===== config.mk =====
export PLATFORM = asap7
export DESIGN_NAME = stage_if_id
export DESIGN_NICKNAME = d
export VERILOG_FILES = /design/src/rtl/stage_if_id.sv
export SDC_FILE = /design/constraint.sdc
export NUM_CORES = 1
export LEC_CHECK = 0
export ABC_CLOCK_PERIOD_IN_PS = 290
export BUFFER_PORTS_ARGS = -buffer_cell BUFx4_ASAP7_75t_R
export CORE_ASPECT_RATIO = 0.7
export CORE_UTILIZATION = 40
export CORNER = BC
export CTS_CLUSTER_DIAMETER = 15
export CTS_CLUSTER_SIZE = 24
export DETAILED_ROUTE_END_ITERATION = 12
export PLACE_DENSITY_LB_ADDON = 0.2
export SLEW_MARGIN = 40
export SYNTH_ARGS = -nofsm -noshare
export SYNTH_HDL_FRONTEND = slang
export SYNTH_SLANG_ARGS = --single-unit

===== constraint.sdc =====
# times in ps, capacitances in fF
create_clock -name Clk -period 290 [get_ports Clk]
set_input_delay 29 -clock Clk [delete_from_list [all_inputs] [get_ports Clk]]
set_output_delay 29 -clock Clk [all_outputs]
set_load 5 [all_outputs]

===== src/rtl/stage_if_id.sv =====
// IF/ID pipeline register with pre-decode: latches fetch output, kills on
// MEM-resolved redirects, holds on load-use hazards and counts stall cycles.
module stage_if_id (
  input  logic        Clk,
  input  logic        Clrn,
  input  logic [31:0] IF_PC,
  input  logic [31:0] IF_PC4,
  input  logic [31:0] IF_Inst,
  input  logic        IF_Valid,
  input  logic        MEM_PCSrc,
  input  logic        EX_MemRead,
  input  logic [4:0]  EX_Rt,
  output logic [31:0] ID_PC,
  output logic [31:0] ID_PC4,
  output logic [31:0] ID_Inst,
  output logic        ID_Valid,
  output logic [4:0]  ID_Rs,
  output logic [4:0]  ID_Rt,
  output logic [4:0]  ID_Rd,
  output logic [31:0] ID_Imm32,
  output logic        ID_Stall,
  output logic [15:0] ID_StallCnt
);

  logic [5:0] opcode;
  logic       uses_rt;
  logic       zero_ext;
  logic       rs_hit;
  logic       rt_hit;

  assign opcode = ID_Inst[31:26];
  assign ID_Rs  = ID_Inst[25:21];
  assign ID_Rt  = ID_Inst[20:16];
  assign ID_Rd  = ID_Inst[15:11];

  always_comb begin
    uses_rt  = 1'b0;
    zero_ext = 1'b0;
    case (opcode)
      6'b000000, 6'b000100, 6'b000101, 6'b101011: uses_rt = 1'b1;
      default: uses_rt = 1'b0;
    endcase
    case (opcode)
      6'b001100, 6'b001101, 6'b001110: zero_ext = 1'b1;
      default: zero_ext = 1'b0;
    endcase
  end

  assign ID_Imm32 = zero_ext ? {16'h0000, ID_Inst[15:0]}
                             : {{16{ID_Inst[15]}}, ID_Inst[15:0]};

  // Hazard only looks at registered ID state and EX, never at IF inputs.
  assign rs_hit   = (EX_Rt == ID_Rs);
  assign rt_hit   = uses_rt && (EX_Rt == ID_Rt);
  assign ID_Stall = ID_Valid && EX_MemRead && (EX_Rt != 5'd0) && (rs_hit || rt_hit);

  always_ff @(posedge Clk or negedge Clrn) begin
    if (!Clrn) begin
      ID_PC    <= 32'h0;
      ID_PC4   <= 32'h0;
      ID_Inst  <= 32'h0;
      ID_Valid <= 1'b0;
    end else if (MEM_PCSrc) begin
      ID_Inst  <= 32'h0;
      ID_Valid <= 1'b0;
    end else if (!ID_Stall) begin
      ID_PC    <= IF_PC;
      ID_PC4   <= IF_PC4;
      ID_Inst  <= IF_Inst;
      ID_Valid <= IF_Valid;
    end
  end

  always_ff @(posedge Clk or negedge Clrn) begin
    if (!Clrn) begin
      ID_StallCnt <= 16'h0000;
    end else if (ID_Stall && !MEM_PCSrc && (ID_StallCnt != 16'hFFFF)) begin
      ID_StallCnt <= ID_StallCnt + 16'd1;
    end
  end

endmodule


==> flow_metrics.env, run 1 <==
export IMPL_cts_root_buf="BUFx4"
export IMPL_fin_crit_ps=275.5
export IMPL_floorplan_initialDensity_pct=40.71
export IMPL_clkTransAtPathRegs_ps=11
export IMPL_synth_top_cell_area_share_pct=51.74
export IMPL_synth_top_area_cell="DFFASRHQNx1"
export IMPL_critPathKind="register to output pin"
export IMPL_synth_comb_area_leader="simple AND/OR/NAND/NOR gates"
export IMPL_syn_to_final_growth_pct=52.10
export IMPL_num_vias=6975
export IMPL_die_height_um=14.04
export IMPL_yosysWarnings=1
export IMPL_clk_path_buf_depth=2
export IMPL_diodes=0
export IMPL_core_area_um2=203.4
export IMPL_slew_violations=0
export IMPL_num_rows=44
export IMPL_ys_top_cells_by_area="DFFASRHQNx1, AND2x2, AND3x1, AO21x1, INVx1"
export IMPL_rsz0062_at_grt="no"
export IMPL_grt_first_pass_wirelength_um=3267
export IMPL_p_leak_nw=69.79
export IMPL_place_congestion=0.5399
export IMPL_skew_ps=3.899
export IMPL_finish_net_count=1148
export IMPL_path_max_fanout=10
export IMPL_synth_xor_area_share_pct=4.104
export IMPL_hold_viol=0
export IMPL_post_place_ws_ps=27.90
export IMPL_wl_per_cell_um=1.851
export IMPL_drc=0
export IMPL_critPathLaunch="ID_Inst[25]"
export IMPL_io_pins=267
export IMPL_status="finished clean"
export IMPL_hp_class="input pin to register"
export IMPL_dr_first_iter_drc_count=143
export IMPL_r2r_cells=8
export IMPL_drtAntennaViolNets=0
export IMPL_syn_inst=607
export IMPL_synth_seq_cells=113
export IMPL_layout_setup_ws_ps=14.51
export IMPL_endpoint_kind="output pin"
export IMPL_fill_cells=1063
export IMPL_h_tree_depth=4
export IMPL_finalSetupTns_ps=0
export IMPL_yosysSeqAreaShare_pct=51.74
export IMPL_worstHoldStart="IF_PC[28]"
export IMPL_synth_fa_ha_area_share_pct=0
export IMPL_track_usage_pct=9.524
export IMPL_fin_area_um2=125.9
export IMPL_die_area_um2=269.4
export IMPL_required_ps=261
export IMPL_grt_pass1_vias=6566
export IMPL_power_density_nw_per_um2=13290
export IMPL_yosys_area_share_simple_pct=19.06
export IMPL_fmax_mhz=3630
export IMPL_start_kind="register"
export IMPL_cts_tree="built"
export IMPL_grt_start_max_net_pins=65
export IMPL_crit_reg2reg_launch="ID_Inst[16]"
export IMPL_netlist_cell_type_count=27
export IMPL_placed_area_um2=112.7
export IMPL_vdd_drop_max_mv=4.382
export IMPL_synth_ff_type="DFFASRHQNx1"
export IMPL_max_slew_margin_rel_pct=59.23
export IMPL_final_util_pct=61.92
export IMPL_synth_compound_area_share_pct=11.87
export IMPL_clkLatencyLatePin_ps=61
export IMPL_syn_cell_area_um2=82.79
export IMPL_portBuffers=266
export IMPL_cp_arrival_ps=246
export IMPL_drt_first_pass_iters=4
export IMPL_grt_remaining_overflow=0
export IMPL_syn_area_per_cell_um2=0.1364
export IMPL_finalCritPeriodShare_pct=95.00
export IMPL_setup_viol=0
export IMPL_vias_per_cell=6.108
export IMPL_place_hpwl_um=1499
export IMPL_holdPathStages=4
export IMPL_tightest_slew_ps=130.5
export IMPL_ys_async_sr_fraction_pct=100.0
export IMPL_die_x_um=19.19
export IMPL_cts_buffers=17
export IMPL_maxCapViolations=0
export IMPL_drive_above_1_share_pct=51.52
export IMPL_routed_wl_um=2114
export IMPL_cts_sinks=113
## per-stage QoR
| stage | cells | hold WS [ps] | total power [W] |
|---|---|---|---|
| 4_1_cts | 1134 | 0.1094 | 0.001682 |
| 3_5_place_dp | 1004 | 41.28 | 0.0009177 |
| 3_3_place_gp | 1004 | 41.25 | 0.0009167 |
| 2_1_floorplan | 719 | 12.10 | 0.0007522 |
| 5_1_grt | 1142 | 1.812 | 0.001722 |
| 6_report | 1142 | 5.104 | 0.001673 |
## cells by family (layout without fill, tap and decap cells)
logic type                Yosys count  after routing
DFF                               113            113
other                               1            113
AOI/OAI and AO/OA                 105            105
buffers and inverters             193            528
and+or+nand+nor                   174            174
xor gates and xnor gates           21             21
## worst paths after layout
path,endpoint,slack (ps)
min reg2reg,ID_StallCnt[15],42
max in group asynchronous,ID_Inst[4],206
min in group asynchronous,ID_Inst[30],6
max,ID_Stall,15
max reg2reg,ID_PC[25],18
min,ID_PC[28],5
## sequential cells by signal, summed over array words and instances (netlist names)
register / flops
ID_Inst: 32
ID_Valid: 1
ID_PC4: 32
ID_StallCnt: 16
ID_PC: 32
## where the power goes
group / leakage, nW / switching [W] / internal [W]
logic: 52.0 / 0.000221 / 0.000221
clock network: 4.97 / 0.000272 / 0.000460
registers: 12.8 / 0.0000160 / 0.000482
total: 69.8 / 0.000510 / 0.00116
## synthesized netlist by cell type (3+ instances only)
| cell | n |
|---|---|
| XNOR2x2 | 9 |
| INVx1 | 114 |
| NOR2x1 | 3 |
| AND2x2 | 67 |
| BUFx3 | 9 |
| AO21x1 | 65 |
| XOR2x2 | 10 |
| OR3x1 | 12 |
| OR5x1 | 6 |
| BUFx2 | 68 |
| AND3x1 | 67 |
| OA21x2 | 36 |
| OR4x1 | 8 |
| DFFASRHQNx1 | 113 |
| OR2x2 | 4 |
## cell type report
class / instances / area, um2 / area share, %
clock inverter: 9 / 0.8165 / 0.6484
tie: 113 / 4.943 / 3.925
clock buffer: 22 / 4.534 / 3.601
multi-input combinational: 300 / 29.00 / 23.03
tap: 88 / 2.566 / 2.038
sequential: 113 / 42.84 / 34.02
inverter: 115 / 5.074 / 4.030
timing repair buffer: 382 / 36.14 / 28.71
## worst max-delay path, stage by stage, from the launching register on
cell and delay (ps):
DFFASRHQNx1 47, XOR2x2 27, AND5x1 29, AND2x2 18, AOI21x1 16, INVx3 18, BUFx4 26
## per-layer routing
metal,part of all wire [%],vias up,track usage [%],wire length [um]
M7,0,-,0,0
M6,0,0,0,0
M5,6.4,0,3.987,135
M4,12,193,4.361,244
M3,45,532,17.39,943
M2,37,3631,21.36,790
M1,-,2619,-,-
## cell usage in the layout, fill, tap and decap left out, types with 7 or more instances in the layout
master,count
AND2x2,67
AND3x1,67
AO21x1,65
BUFx10,16
BUFx2,103
BUFx3,7
BUFx4,267
DFFASRHQNx1,113
INVx1,113
OA21x2,36
OR3x1,12
OR4x1,8
TIEHIx1,113
XNOR2x2,9
XOR2x2,10
## timing repair
item | in CTS | in global routing
setup endpoints to repair | 0 | 1
endpoints found under the hold margin | 138 | 4
setup buffers | 0 | 4
gates resized for setup | 0 | 1
hold buffers | 99 | 4
Note: power is estimated with default switching activity, not from simulation.
==> run 2: changes to the inputs <==
--- a/config.mk
+++ b/config.mk
@@ -5,8 +5,12 @@
 export SDC_FILE = /design/constraint.sdc
 export NUM_CORES = 1
 export LEC_CHECK = 0
+export ABC_AREA = 1
 export ABC_CLOCK_PERIOD_IN_PS = 290
 export BUFFER_PORTS_ARGS = -buffer_cell BUFx4_ASAP7_75t_R
+export CAP_MARGIN = 20
+export CELL_PAD_IN_SITES_DETAIL_PLACEMENT = 0
+export CELL_PAD_IN_SITES_GLOBAL_PLACEMENT = 1
 export CORE_ASPECT_RATIO = 0.7
 export CORE_UTILIZATION = 40
 export CORNER = BC
==> run 2 against run 1 <==
Routed wire length increased by 2.6%. Global-route usage is 0.085 points lower. Clock skew barely moved. Sequential power increased by 9.6%. Flip-flop and latch count is the same. Final area increased by 12%. First-iteration DRC count is 17% lower. Core utilization up 1.3 points. Register-to-register slack better by 18 ps.
==> flow_metrics.env, run 2 <==
export IMPL_power_density_nw_per_um2=13270
export IMPL_top_regs="ID_Inst: 32 flops, ID_PC4: 32 flops, ID_PC: 32 flops"
export IMPL_cts_root_buf="BUFx4"
export IMPL_fill_cells=1173
export IMPL_crit_reg2reg_launch="ID_StallCnt[0]"
export IMPL_cts_post_setup_buffers_inserted=0
export IMPL_cts_tree="built"
export IMPL_syn_cell_area_um2=91.32
export IMPL_finalSetupTns_ps=0
export IMPL_setup_viol=0
export IMPL_grt_pass1_vias=7184
export IMPL_drtAntennaViolNets=0
export IMPL_clkLatencyLatePin_ps=62
export IMPL_layout_common_cells="BUFx4, BUFx2, INVx1"
export IMPL_drc=0
export IMPL_wl_m2_um=863
export IMPL_required_ps=261
export IMPL_ys_async_sr_fraction_pct=100.0
export IMPL_max_slew_margin_rel_pct=65.45
export IMPL_start_kind="register"
export IMPL_finalNonFillerCells=1259
export IMPL_synth_ff_type="DFFASRHQNx1"
export IMPL_fmax_mhz=3938
export IMPL_hold_viol=0
export IMPL_wl_m3_um=965
export IMPL_place_congestion=0.5857
export IMPL_vdd_drop_max_mv=4.081
export IMPL_yosysMostFrequentCell="INVx1"
export IMPL_num_rows=46
export IMPL_critPathKind="register to output pin"
export IMPL_critPathLaunch="ID_Inst[31]"
export IMPL_netlist_cell_type_count=31
export IMPL_portBuffers=266
export IMPL_tightest_slew_ps=110.6
export IMPL_p_leak_nw=73.47
export IMPL_grt_remaining_overflow=0
export IMPL_r2r_slack_ps=36
export IMPL_worst_r2r_endpoint="ID_StallCnt[14]"
export IMPL_finalCritPeriodShare_pct=87.57
export IMPL_final_common_cell="BUFx4"
export IMPL_critPathCapture="ID_Stall"
export IMPL_die_x_um=20.06
export IMPL_yosysSeqAreaShare_pct=46.91
export IMPL_wl_m4_um=212
export IMPL_ys_top_cells_by_count="INVx1, DFFASRHQNx1, OAI21x1"
export IMPL_grt_start_max_net_pins=41
export IMPL_floorplan_initialDensity_pct=40.89
export IMPL_dp_cells=1030
export IMPL_clkTransAtPathRegs_ps=10
export IMPL_syn_to_final_growth_pct=54.69
export IMPL_yosysWarnings=1
export IMPL_die_height_um=14.64
export IMPL_core_area_um2=223.3
export IMPL_track_usage_pct=9.440
export IMPL_rsz0062_at_grt="no"
export IMPL_synth_seq_cells=113
export IMPL_ys_top_cells_by_area="DFFASRHQNx1, OAI21x1, NAND2x2, INVx1, OAI22x1"
export IMPL_routed_wl_um=2170
export IMPL_synth_top_area_cell="DFFASRHQNx1"
export IMPL_drt_first_pass_iters=4
export IMPL_cp_arrival_ps=225
export IMPL_slew_violations=0
export IMPL_skew_ps=3.933
export IMPL_cts_buffers=17
export IMPL_die_area_um2=293.7
export IMPL_cts_sinks=113
export IMPL_drive_above_1_share_pct=51.41
export IMPL_dr_first_iter_drc_count=118
export IMPL_io_pins=267
export IMPL_syn_area_per_cell_um2=0.1490
export IMPL_endpoint_kind="output pin"
export IMPL_clk_path_buf_depth=2
export IMPL_synth_top_cell_area_share_pct=46.91
export IMPL_hp_class="input pin to async pin"
export IMPL_final_util_pct=63.25
export IMPL_h_tree_depth=4
export IMPL_diodes=0
export IMPL_maxCapViolations=0
export IMPL_grt_first_pass_wirelength_um=3549
export IMPL_path_max_fanout=4
export IMPL_fin_crit_ps=254.0
export IMPL_cts_resized=0
export IMPL_vias_per_cell=5.716
export IMPL_wl_per_cell_um=1.724
export IMPL_status="finished clean"
export IMPL_r2r_cells=7
export IMPL_finish_net_count=1261
export IMPL_syn_inst=613
export IMPL_place_hpwl_um=1616
export IMPL_num_vias=7197
[run 2: changes by cell type in the layout (fill, tap and decap cells not counted), sizes merged, moves of 17 or more]
cell	previous run	this run
AND2	67	5
AND3	67	3
AO21	65	4
AOI21	1	18
BUF	404	512
INV	124	151
NAND2	2	76
NOR2	3	29
OA21	36	2
OAI21	2	69
OAI22	0	32
[run 2: per-layer routing]
layer | track usage, % | part of all wire (%) | vias up
M7 | 0 | 0 | -
M6 | 0 | 0 | 0
M5 | 3.823 | 5.9 | 0
M4 | 4.011 | 9.8 | 163
M3 | 17.08 | 44 | 428
M2 | 21.76 | 40 | 3828
M1 | - | - | 2778
[run 2: how the worst min path moves through the flow]
stage	to	slack (ps)
CTS	ID_PC[25]	4
global route	ID_Inst[25]	3
global placement	ID_PC4[3]	38
detailed placement	ID_PC4[7]	38
floorplan	ID_Inst[0]	12
finish	ID_PC[25]	6
[run 2: logic make-up (layout without fill, tap and decap cells)]
kind of cell | Yosys count | in the layout | share of synthesized area, %
simple gates | 133 | 133 | 17.71
xor+xnor | 19 | 19 | 3.369
buf+inv | 221 | 663 | 14.94
other cells | 1 | 113 | 0.04790
compound gates | 126 | 126 | 17.02
flops | 113 | 113 | 46.91
[run 2: stage by stage]
stage	area (um2)	worst slack (ps)	total power, W	hold WS, ps
2_1_floorplan	96.21	65.00	0.0008704	12.10
3_3_place_gp	121.3	41.54	0.001063	37.72
3_5_place_dp	121.3	42.26	0.001064	37.92
4_1_cts	141.3	34.52	0.001887	3.973
5_1_grt	141.3	23.00	0.001930	2.755
6_report	141.3	36.04	0.001874	5.896
[run 2: critical path, stage by stage (launching register included)]
cell and delay (ps):
DFFASRHQNx1 53, NAND2x1 17, NOR2x1 10, NAND2x1 10, AOI21x1 10, NAND2x1 14
AOI21x1 19, BUFx4 29
[run 2: final cells by class]
cell class	count	area, um2	share of cell area, %
clock buffer	30	5.482	3.881
clock inverter	1	0.07290	0.05161
inverter	150	6.707	4.748
multi-input combinational	278	34.85	24.67
sequential	113	42.84	30.33
tap	92	2.683	1.899
tie	113	4.943	3.499
timing repair buffer	482	43.68	30.92
[run 2: timing repair]
action / in CTS / in global routing
endpoints found under the setup margin: 0 / 0
endpoints found under the hold margin: 149 / 0
hold buffers: 198 / 0
[run 2: report_power, final]
| part | switching [W] | leakage (nW) | internal [W] |
|---|---|---|---|
| clock | 0.000243 | 5.15 | 0.000518 |
| sequential | 0.0000467 | 12.7 | 0.000500 |
| combinational | 0.000300 | 55.6 | 0.000267 |
==> run 3: changes to the inputs <==
--- a/config.mk
+++ b/config.mk
@@ -7,7 +7,7 @@
 export LEC_CHECK = 0
 export ABC_AREA = 1
 export ABC_CLOCK_PERIOD_IN_PS = 290
-export BUFFER_PORTS_ARGS = -buffer_cell BUFx4_ASAP7_75t_R
+export BUFFER_PORTS_ARGS = -buffer_cell BUFx2_ASAP7_75t_R
 export CAP_MARGIN = 20
 export CELL_PAD_IN_SITES_DETAIL_PLACEMENT = 0
 export CELL_PAD_IN_SITES_GLOBAL_PLACEMENT = 1
==> run 3 against run 2 <==
Critical path depth is 1 higher. Flip-flop and latch count stayed put. Hold slack worse by 3.0 ps. Final cell count is 1.0% higher. Largest cell class is now flip-flops and latches. Maximum frequency is 8.4% lower. Global-route usage is 0.40 points lower. Register-to-register slack worse by 24 ps. Power is 2.7% lower.
==> flow_metrics.env, run 3 (same netlist as run 2, synthesis figures left out) <==
export IMPL_status="finished clean"
export IMPL_path_max_fanout=50
export IMPL_place_congestion=0.5680
export IMPL_wl_per_cell_um=1.660
export IMPL_diodes=0
export IMPL_hold_viol=0
export IMPL_portBuffers=266
export IMPL_seq_area_um2=42.84
export IMPL_cts_resized=0
export IMPL_hp_class="input pin to register"
export IMPL_maxCapViolations=0
export IMPL_skew_ps=4.309
export IMPL_p_leak_nw=66.37
export IMPL_syn_to_final_growth_pct=47.72
export IMPL_place_hpwl_um=1564
export IMPL_top_regs="ID_Inst: 32 flops, ID_PC4: 32 flops, ID_PC: 32 flops"
export IMPL_crit_path_top_delay_cell="DFFASRHQNx1"
export IMPL_rsz0062_at_grt="no"
export IMPL_finalSetupTns_ps=0
export IMPL_die_x_um=20.06
export IMPL_drt_first_pass_iters=4
export IMPL_drc=0
export IMPL_critPathKind="register to register"
export IMPL_cp_arrival_ps=329
export IMPL_finalNonFillerCells=1272
export IMPL_num_vias=7254
export IMPL_track_usage_pct=9.044
export IMPL_core_area_um2=223.3
export IMPL_fmax_mhz=3606
export IMPL_power_density_nw_per_um2=13520
export IMPL_final_common_cell="BUFx2"
export IMPL_die_area_um2=293.7
export IMPL_crit_family="simple AND/OR/NAND/NOR gates"
export IMPL_drtAntennaViolNets=0
export IMPL_cts_root_buf="BUFx4"
export IMPL_vdd_drop_max_mv=5.740
export IMPL_cts_post_setup_buffers_inserted=0
export IMPL_fill_cells=1217
export IMPL_clkLatencyLatePin_ps=62
export IMPL_cts_tree="built"
export IMPL_finish_net_count=1274
export IMPL_grt_pass1_vias=6916
export IMPL_clk_path_buf_depth=2
export IMPL_hold_buffers=204
export IMPL_grt_remaining_overflow=0
export IMPL_cpPeakStageDelay_ps=49
export IMPL_fin_crit_ps=277.4
export IMPL_crit_top_cell="NAND2x1"
export IMPL_drive_above_1_share_pct=51.95
export IMPL_endpoint_kind="register"
export IMPL_io_pins=267
export IMPL_dr_first_iter_drc_count=121
export IMPL_vias_per_cell=5.703
export IMPL_cts_buffers=17
export IMPL_routed_wl_um=2111
export IMPL_cts_sinks=113
export IMPL_setup_viol=0
export IMPL_crit_path_cell_trace="XOR2x2 > AND3x1 > NAND2x1 > AOI21x1 > NOR2x2 > BUFx24 > NAND2x1 > OAI21x1"
export IMPL_floorplan_initialDensity_pct=40.89
export IMPL_grt_start_max_net_pins=51
export IMPL_start_kind="register"
export IMPL_multi_input_area_um2=34.85
export IMPL_die_height_um=14.64
export IMPL_timing_critical_path_buf_inv=1
export IMPL_wl_m3_um=935
export IMPL_hold_slack_ps=2.937
export IMPL_layout_common_cells="BUFx2, INVx1, DFFASRHQNx1, TIEHIx1, OAI21x1"
export IMPL_finalCritPeriodShare_pct=95.64
export IMPL_h_tree_depth=4
export IMPL_dp_cells=1031
export IMPL_clkTransAtPathRegs_ps=12
export IMPL_wl_m4_um=185
export IMPL_tightest_slew_ps=148.6
export IMPL_num_rows=46
export IMPL_max_slew_margin_rel_pct=53.58
export IMPL_required_ps=341
export IMPL_wl_m2_um=869
export IMPL_grt_first_pass_wirelength_um=3390
export IMPL_slew_violations=0
-- run 3: changes by cell type in the layout (fill, tap and decap cells not counted) --
| cell | delta |
|---|---|
| BUFx24 | +1 |
| BUFx12 | -2 |
| BUFx4 | -266 |
| BUFx2 | +276 |
| BUFx8 | +4 |
-- run 3: area by class of cell --
class	count	area share [%]
flip-flops and latches	113	31.76
repair buffers	495	27.60
multi-input cells	278	25.83
inverters	150	4.972
clock buffers	30	4.129
tie cells	113	3.664
well taps	92	1.989
clock inverters	1	0.05404
-- run 3: through the flow --
step	power [W]	cell area, um2	utilization (%)	setup slack, ps
5_1_grt	0.001879	134.9	60.40	14.52
3_3_place_gp	0.001003	113.9	51.02	48.79
3_5_place_dp	0.001004	113.9	51.02	43.40
6_report	0.001823	134.9	60.40	12.65
4_1_cts	0.001831	134.5	60.20	37.16
2_1_floorplan	0.0008704	96.21	-	65.00
-- run 3: worst paths after layout --
check,depth (start not counted),to,slack [ps],start
max,8,ID_PC4[29],13,ID_Inst[18]
min,5,ID_Inst[13],3,IF_Inst[13]
max reg2reg,8,ID_PC4[29],13,ID_Inst[18]
min reg2reg,1,ID_PC[25],38,ID_PC[25]
max in group asynchronous,4,ID_Inst[27],248,Clrn
min in group asynchronous,4,ID_PC4[23],13,Clrn
-- run 3: where the power goes --
group	switching (W)	total [W]	leakage [nW]	internal (W)
logic	0.000301	0.000512	48.4	0.000211
clock network	0.000242	0.000765	5.21	0.000524
registers	0.0000460	0.000546	12.7	0.000500
total	0.000589	0.00182	66.4	0.00123
-- run 3: worst register-to-register path, stage by stage, from the launching register on --
cell         delay (ps)
DFFASRHQNx1          49
XOR2x2               28
AND3x1               19
NAND2x1              11
AOI21x1              23
NOR2x2               20
BUFx24               28
NAND2x1              78
OAI21x1              11
-- run 3: routing by layer --
layer	vias to the layer above	part of all wire (%)	track usage, %
M3	426	44	16.12
M2	3868	41	21.56
M6	0	0	0
M1	2804	-	-
M4	156	8.8	3.551
M7	-	0	0
M5	0	5.7	3.467
